<file path="config.mk">
export PLATFORM = ihp-sg13g2
export DESIGN_NAME = ti_write_arbiter
export DESIGN_NICKNAME = d
export VERILOG_FILES = /design/src/rtl/ti_write_arbiter.sv
export SDC_FILE = /design/constraint.sdc
export NUM_CORES = 1
export LEC_CHECK = 0
export BUFFER_PORTS_ARGS = -buffer_cell sg13g2_buf_4
export CORE_MARGIN = 20
export CORE_UTILIZATION = 51
export CTS_CLUSTER_DIAMETER = 80
export DETAILED_ROUTE_END_ITERATION = 8
export PLACE_DENSITY = 0.86
export SLEW_MARGIN = 0
export SYNTH_ARGS = -nofsm -noshare
export SYNTH_HDL_FRONTEND = slang
export SYNTH_SLANG_ARGS = --single-unit
</file>
<file path="constraint.sdc">
create_clock -name CLK100MHZ -period 3.6 [get_ports CLK100MHZ]
set_clock_uncertainty 0.05 [all_clocks]
set_input_delay 1.08 -clock CLK100MHZ [delete_from_list [all_inputs] [get_ports CLK100MHZ]]
set_output_delay 1.08 -clock CLK100MHZ [all_outputs]
set_load 0.05 [all_outputs]
</file>
<file path="src/rtl/ti_write_arbiter.sv">
// Round-robin arbiter and byte formatter that owns the sound core write bus (nCE/nWE/D/READY); TI_WR_TIMEOUT_EN adds a per-phase handshake timeout.
// Latency: req seen in IDLE at cycle N gives gnt and D at N+1 and nCE low at N+2; at least one IDLE cycle between commands.
// Backpressure: requesters hold req until gnt; each byte stalls in STROBE/RELEASE until synchronised READY answers.
module ti_write_arbiter #(
  parameter int NREQ        = 4,
  parameter int TIMEOUT_CYC = 4096
) (
  input  logic                 CLK100MHZ,
  input  logic                 CPU_RESETN,
  input  logic [NREQ-1:0]      req,
  input  logic [2*NREQ-1:0]    req_chan,
  input  logic [NREQ-1:0]      req_vol,
  input  logic [10*NREQ-1:0]   req_val,
  output logic [NREQ-1:0]      gnt,
  output logic                 busy,
  output logic                 nCE,
  output logic                 nWE,
  output logic [7:0]           D,
  input  logic                 READY,
  output logic                 err_timeout
);
  localparam int PW = (NREQ > 1) ? $clog2(NREQ) : 1;

  if (NREQ < 2 || NREQ > 8 || TIMEOUT_CYC < 2) begin : g_param_chk
    $error("ti_write_arbiter: NREQ must be 2..8 and TIMEOUT_CYC at least 2");
  end

  typedef enum logic [1:0] {IDLE, SETUP, STROBE, RELEASE} state_t;
  state_t state, state_nxt;

  logic [1:0]      rdy_sync;
  logic            rdy_s;
  logic [PW-1:0]   ptr, ptr_nxt;
  logic [PW-1:0]   sel_idx, hi_idx, lo_idx;
  logic            sel_vld, hi_vld;
  logic [NREQ-1:0] sel_oh;
  logic [1:0]      s_chan;
  logic            s_vol;
  logic [9:0]      s_val;
  logic [7:0]      byte1_q;
  logic            two_q;
  logic            strobe_n;
  logic            grant, load_b1;

  function automatic logic [7:0] fmt_byte0(input logic [1:0] chan, input logic vol,
                                           input logic [9:0] val);
    if (vol)
      return {1'b1, chan, 1'b1, val[3:0]};
    else if (chan == 2'd3)
      return {5'b11100, val[2:0]};
    else
      return {1'b1, chan, 1'b0, val[3:0]};
  endfunction

  // READY comes straight from the sound core clock domain
  always_ff @(posedge CLK100MHZ or negedge CPU_RESETN) begin
    if (!CPU_RESETN) rdy_sync <= 2'b11;
    else             rdy_sync <= {rdy_sync[0], READY};
  end
  assign rdy_s = rdy_sync[1];

  // First requester at or above the pointer wins, else the lowest one (wrap)
  always_comb begin
    hi_vld = 1'b0;
    hi_idx = '0;
    lo_idx = '0;
    for (int i = NREQ - 1; i >= 0; i--) begin
      if (req[i]) lo_idx = PW'(i);
      if (req[i] && i >= int'(ptr)) begin
        hi_vld = 1'b1;
        hi_idx = PW'(i);
      end
    end
    sel_vld = |req;
    sel_idx = hi_vld ? hi_idx : lo_idx;
    ptr_nxt = (sel_idx == PW'(NREQ - 1)) ? '0 : sel_idx + 1'b1;
  end

  always_comb begin
    sel_oh = '0;
    s_chan = '0;
    s_vol  = 1'b0;
    s_val  = '0;
    for (int i = 0; i < NREQ; i++) begin
      if (sel_idx == PW'(i)) begin
        sel_oh[i] = 1'b1;
        s_chan    = req_chan[2*i +: 2];
        s_vol     = req_vol[i];
        s_val     = req_val[10*i +: 10];
      end
    end
  end

`ifdef TI_WR_TIMEOUT_EN
  localparam int TW = $clog2(TIMEOUT_CYC + 1);
  logic [TW-1:0] tmo_cnt;
  logic          tmo_hit;
  logic          abort;

  assign tmo_hit = (tmo_cnt == TW'(TIMEOUT_CYC - 1));
`endif

  always_ff @(posedge CLK100MHZ or negedge CPU_RESETN) begin
    if (!CPU_RESETN) state <= IDLE;
    else             state <= state_nxt;
  end

  always_comb begin
    state_nxt = state;
    grant     = 1'b0;
    load_b1   = 1'b0;
`ifdef TI_WR_TIMEOUT_EN
    abort     = 1'b0;
`endif
    case (state)
      IDLE: begin
        if (sel_vld) begin
          grant     = 1'b1;
          state_nxt = SETUP;
        end
      end
      SETUP: state_nxt = STROBE;
      STROBE: begin
        if (!rdy_s) state_nxt = RELEASE;
`ifdef TI_WR_TIMEOUT_EN
        else if (tmo_hit) begin
          abort     = 1'b1;
          state_nxt = IDLE;
        end
`endif
      end
      RELEASE: begin
        if (rdy_s) begin
          if (two_q) begin
            load_b1   = 1'b1;
            state_nxt = SETUP;
          end else begin
            state_nxt = IDLE;
          end
        end
`ifdef TI_WR_TIMEOUT_EN
        else if (tmo_hit) begin
          abort     = 1'b1;
          state_nxt = IDLE;
        end
`endif
      end
      default: state_nxt = IDLE;
    endcase
  end

  always_ff @(posedge CLK100MHZ or negedge CPU_RESETN) begin
    if (!CPU_RESETN) begin
      ptr      <= '0;
      gnt      <= '0;
      D        <= '0;
      byte1_q  <= '0;
      two_q    <= 1'b0;
      strobe_n <= 1'b1;
    end else begin
      gnt      <= grant ? sel_oh : '0;
      strobe_n <= (state_nxt != STROBE);
      if (grant) begin
        ptr     <= ptr_nxt;
        D       <= fmt_byte0(s_chan, s_vol, s_val);
        byte1_q <= {2'b00, s_val[9:4]};
        two_q   <= !s_vol && (s_chan != 2'd3);
      end
      if (load_b1) begin
        D     <= byte1_q;
        two_q <= 1'b0;
      end
    end
  end

  assign busy = (state != IDLE);
  assign nCE  = strobe_n;
  assign nWE  = strobe_n;

`ifdef TI_WR_TIMEOUT_EN
  // Counter restarts on each phase entry and saturates elsewhere
  always_ff @(posedge CLK100MHZ or negedge CPU_RESETN) begin
    if (!CPU_RESETN) begin
      tmo_cnt     <= '0;
      err_timeout <= 1'b0;
    end else begin
      if (state_nxt != state && (state_nxt == STROBE || state_nxt == RELEASE))
        tmo_cnt <= '0;
      else if (!tmo_hit)
        tmo_cnt <= tmo_cnt + 1'b1;
      if (abort) err_timeout <= 1'b1;
    end
  end
`else
  assign err_timeout = 1'b0;
`endif

endmodule

</file>
Word-level counts from Yosys, hierarchy flattened
Index checks and enable logic that the tools add are counted.

operators by class
  muxes and demuxes = 46
  equality and inequality tests = 9
  bitwise logic cells = 0
  $add $sub $neg = 1
  reductions and logical operators = 10
  divide/modulo/power cells = 0
  shifts and indexed selects = 0
  multipliers = 0
  $lt $le $gt $ge = 3

operator list
  operator                                                               count
  10-bit 2-to-1 mux                                                      4
  2-bit 2-to-1 mux                                                       16
  1-bit 2-to-1 mux                                                       20
  8-bit 2-to-1 mux                                                       2
  7-bit 2-to-1 mux                                                       2
  2-bit == test (second input constant)                                  5
  2-bit case mux with 4 select lines                                     1
  2-bit by 1-bit == test with 1-bit output (second input constant)       2
  1-bit by 2-bit >= comparator with 1-bit output (first input constant)  2
  1-bit logical AND                                                      4
  2-bit zero test                                                        2
  4-bit 2-to-1 mux                                                       1
  2-bit != test (second input constant)                                  2
  2-bit nonzero test                                                     2
  4-bit OR reduction                                                     1
  2-bit by 1-bit adder with 2-bit output (second input constant)         1
  2-bit >= comparator (first input constant)                             1
  1-bit zero test                                                        1

word-level totals
  bits in read-only memories = 0
  output and inout bits = 16
  memories = 0
  bits in writable memories = 0
  bits in registers = 26
  latch bits = 0
  bits of input ports = 59

Logic depth before layout (Yosys ltp)
  depth after elaboration = 16
  gate-level depth with buffers = 7

Worst setup path after synthesis
No wires, ideal clock.

  path kind = in2reg
  start point = input req[2]
  end point = register byte1_q[0]
  data arrival time = 1.938 ns
  buffers on the path = 1
  stages = 6
  slack = 1.490 ns
  cell sequence = nor2b_1 -> nor2b_1 -> nor3_2 -> buf_8 -> mux4_1 -> mux2_1

on the way
  word-level cells in the longest chain between the ends = 10
  elaborated cells between the ends (all ways) = 22
  those cells by class = eq/ne (3); mux (16); reduce/logical (3)

RTL lines
  item                                                                       line  RTL
  from (decl)                                                                10    input logic [NREQ-1:0] req,
  1-bit logical AND                                                          69    if (req[i] && i >= int'(ptr)) begin
  2-bit 2-to-1 mux / 1-bit 2-to-1 mux (equally long branches) (3 in series)  69
  2-bit 2-to-1 mux                                                           75    sel_idx = hi_vld ? hi_idx : lo_idx;
  2-bit zero test                                                            85    if (sel_idx == PW'(i)) begin
  10-bit 2-to-1 mux (4 in series)                                            85
  to (signal assigned)                                                       166   byte1_q <= {2'b00, s_val[9:4]};
  to (decl)                                                                  40    logic [7:0] byte1_q;

Several ways; a longest one is shown, not always the timed one.
A chain may end at the register's enable or synchronous reset.

Worst setup path in the final report
  start point = input req[2]
  end point = register two_q

on the way
  word-level cells in the longest chain between the ends = 14
  elaborated cells between the ends (all ways) = 32
  those cells by class = eq/ne (4); mux (22); reduce/logical (6)

RTL lines
  item                                                                       line  RTL
  1-bit logical AND                                                          69
  2-bit 2-to-1 mux / 1-bit 2-to-1 mux (equally long branches) (3 in series)  69
  2-bit 2-to-1 mux                                                           75
  2-bit zero test                                                            85
  2-bit 2-to-1 mux / 1-bit 2-to-1 mux (equally long branches) (4 in series)  85
  2-bit != test / 1-bit zero test (equally long branches)                    167   two_q <= !s_vol && (s_chan != 2'd3);
  1-bit logical AND                                                          167
  1-bit 2-to-1 mux                                                           163   if (grant) begin
  1-bit 2-to-1 mux                                                           169   if (load_b1) begin
  to (signal assigned)                                                       167
  to (decl)                                                                  41    logic two_q;

Several ways; a longest one is shown, not always the timed one. The select of a mux whose other input is x is not followed.

==> results.json <==
{
  "status": "finished, final reports clean",
  "synth_warnings": 1,
  "seq_power_share_pct": 47.3,
  "power_leakage_nw": 102.5,
  "post-cts-setup-buffers": 0,
  "power.density_nw_per_um2": 337.8,
  "min_path_type": "flip-flop to flip-flop",
  "worst_slew_pin_slew_ns": 0.5653,
  "cts_buffers": 5,
  "finalSetupViolCount": 0,
  "place_congestion": 0.6222,
  "pwr-share-clk_pct": 9.0,
  "multi_input_area_um2": 1176,
  "cp.arrival_ns": 2.43,
  "num-fill-cells": 203,
  "switchingPower_mw": 0.3755,
  "synth_area_um2": 2586,
  "track_usage_pct": 7.252,
  "start_util_pct": 53.49,
  "num-nets-final": 264,
  "fmax_ghz": 0.4151,
  "drc_errors": 0,
  "layout-drive-gt1-share_pct": 39.02,
  "grt_pass1_vias": 1322,
  "holdWs_ns": 0.1495,
  "tns_ns": 0,
  "io_pins": 75,
  "metal2_usage_pct": 19.03,
  "metal3_usage_pct": 11.04,
  "ys_ff_latch": 26,
  "layout_common_cells": "78 x buf_4, 26 x dfrbpq_1, 15 x nand2_1, 13 x mux4_1, 10 x buf_1",
  "drv_fanout": 0,
  "synth_top_area_share_pct": 49.27,
  "io_buffers": 73,
  "taps": 0,
  "cap_violations": 0,
  "htreeDepth": 2,
  "crit_path_frequent_cell": "nor2b_1",
  "yosysUniqueCellTypes": 26,
  "yosysTopAreaCell": "dfrbpq_1",
  "grt_overflow": 0,
  "num_antenna_cells": 0,
  "endpoint_kind": "flip-flop",
  "cts-hold-fix-buffers": 0,
  "firstDrtPassIters": 4,
  "drt-total-wl_um": 6170,
  "cp_slowest_cell": "nor3_2",
  "cts_max_path_buffers": 2,
  "path_delay_family": "simple AND/OR/NAND/NOR gates",
  "fin_crit_ns": 2.409,
  "finalMaxSlewViolations": 0,
  "vdd_drop_max_uv": 3470,
  "cp_slowest_stage_delay_ns": 0.47,
  "synthFlopType": "dfrbpq_1",
  "grt_antenna_before_repair": 0,
  "crit_chain": "buf_4, nor2b_1, nor2b_1, nor3_2, buf_1, mux4_1, and2_1, o21ai_1",
  "worstSetupPathType": "primary input to flip-flop",
  "final_antenna_net_count": 0,
  "path_max_fanout": 8,
  "p_comb_share_pct": 43.7,
  "area_growth_pct": 43.51,
  "grt_pass1_wl_um": 9410,
  "avgSynthCellArea_um2": 20.85,
  "rsz0062_at_grt": "no",
  "p_int_mw": 0.8779,
  "clk_latency_ns": 0.20,
  "chipHeight_um": 111.2,
  "ys_top_cells_by_area": "dfrbpq_1 49%, mux4_1 19%, nand2_1 4.2%",
  "core-area_um2": 4834,
  "cts-resized-gates": 0,
  "die_w_um": 111.2,
  "yosysSeqAreaShare_pct": 49.27,
  "drtIter0Drc": 72,
  "synth_nets": 183,
  "slew_headroom_pct": 77.46,
  "clk_pin_slew_ns": 0.05,
  "dieArea_um2": 12370,
  "vias": 1196,
  "cts_tree": "built",
  "final-hold-violation-count": 0,
  "top_usage_layer": "Metal2",
  "place.detailed.hpwl_um": 5296,
  "setup.worst_path.start_class": "primary input",
  "cts.sinks": 26,
  "layout_commonest_cell": "buf_4",
  "wire_per_inst_um": 30.10,
  "root_buffer": "buf_4",
  "seqCellArea_um2": 1274,
  "crit_buf_inv": 2,
  "finalCritPeriodShare_pct": 66.91,
  "std_cell_rows": 18,
  "worst_ep_required_time_ns": 3.62,
  "grt_max_degree": 9,
  "switching_share_pct": 29.95,
  "viasPerCell": 5.834,
  "gr-usage-metal4_pct": 0,
  "synthCells": 124
}
==> layout make-up <==
type	instances	share of cell area [%]
tie cells	1	0.1956
flip-flops and latches	26	34.33
multi-input cells	81	31.69
clock inverters	2	0.2934
repair buffers	83	30.51
clock buffers	5	1.956
inverters	7	1.027
==> cell families after synthesis <==
logic type	after synthesis	share of synthesized area [%]
buf+inv	16	4.983
compound gates	18	7.008
other cells	1	0.2807
simple gates	43	14.53
flops	26	49.27
xor+xnor	1	0.5615
mux	19	23.37
==> cell usage after synthesis, types with 2 or more instances <==
cell type	instances
a21oi_1	8
a22oi_1	7
and2_1	2
buf_1	6
dfrbpq_1	26
inv_1	7
mux2_1	6
mux4_1	13
nand2_1	15
nand2b_1	4
nand3_1	3
nor2_1	5
nor2b_1	5
nor3_1	2
nor4_1	3
o21ai_1	2
==> path summary, 6_finish.rpt <==
kind                              from  slack (ns)  depth (start not counted)           to
hold / removal             rdy_sync[0]        0.15                          0  rdy_sync[1]
setup reg to reg                ptr[1]        1.90                          7        two_q
min in group asynchronous   CPU_RESETN        1.03                          1         D[2]
max in group asynchronous   CPU_RESETN        1.94                          3  rdy_sync[0]
hold reg to reg            rdy_sync[0]        0.15                          0  rdy_sync[1]
setup / recovery                req[2]        1.19                          8        two_q
==> stage by stage <==
step	power [mW]	util (%)	cell area, µm²	setup WS [ns]	instances
6_report	1.253	76.76	3710	1.191	205
5_1_grt	1.310	76.76	3710	1.101	205
4_1_cts	1.257	76.76	3710	1.198	205
3_5_place_dp	1.147	75.04	3627	0.9996	198
3_3_place_gp	1.131	75.04	3627	1.053	198
2_1_floorplan	0.9813	-	2586	1.490	124
==> sequential cells by signal (all words and copies together) (netlist names) <==
| name | cells |
|---|---|
| rdy_sync | 2 |
| byte1_q | 6 |
| gnt | 4 |
| two_q | 1 |
| state | 2 |
| D | 8 |
| ptr | 2 |
| nCE | 1 |
==> power by group through the flow <==
stage,clock network (mW),registers (mW),logic [mW]
2_1_floorplan,0,0.660,0.321
4_1_cts,0.115,0.593,0.550
5_1_grt,0.125,0.601,0.584
6_report,0.113,0.593,0.547
3_5_place_dp,0,0.598,0.549
3_3_place_gp,0,0.593,0.538
==> layer usage <==
metal / routed length [µm] / part of all wire (%) / vias up
Metal1: - / - / 640
Metal3: 2740 / 44 / 16
Metal5: 0 / 0 / -
Metal2: 3372 / 55 / 540
Metal4: 57 / 0.92 / 0
Note: power is estimated with default switching activity, not from simulation.
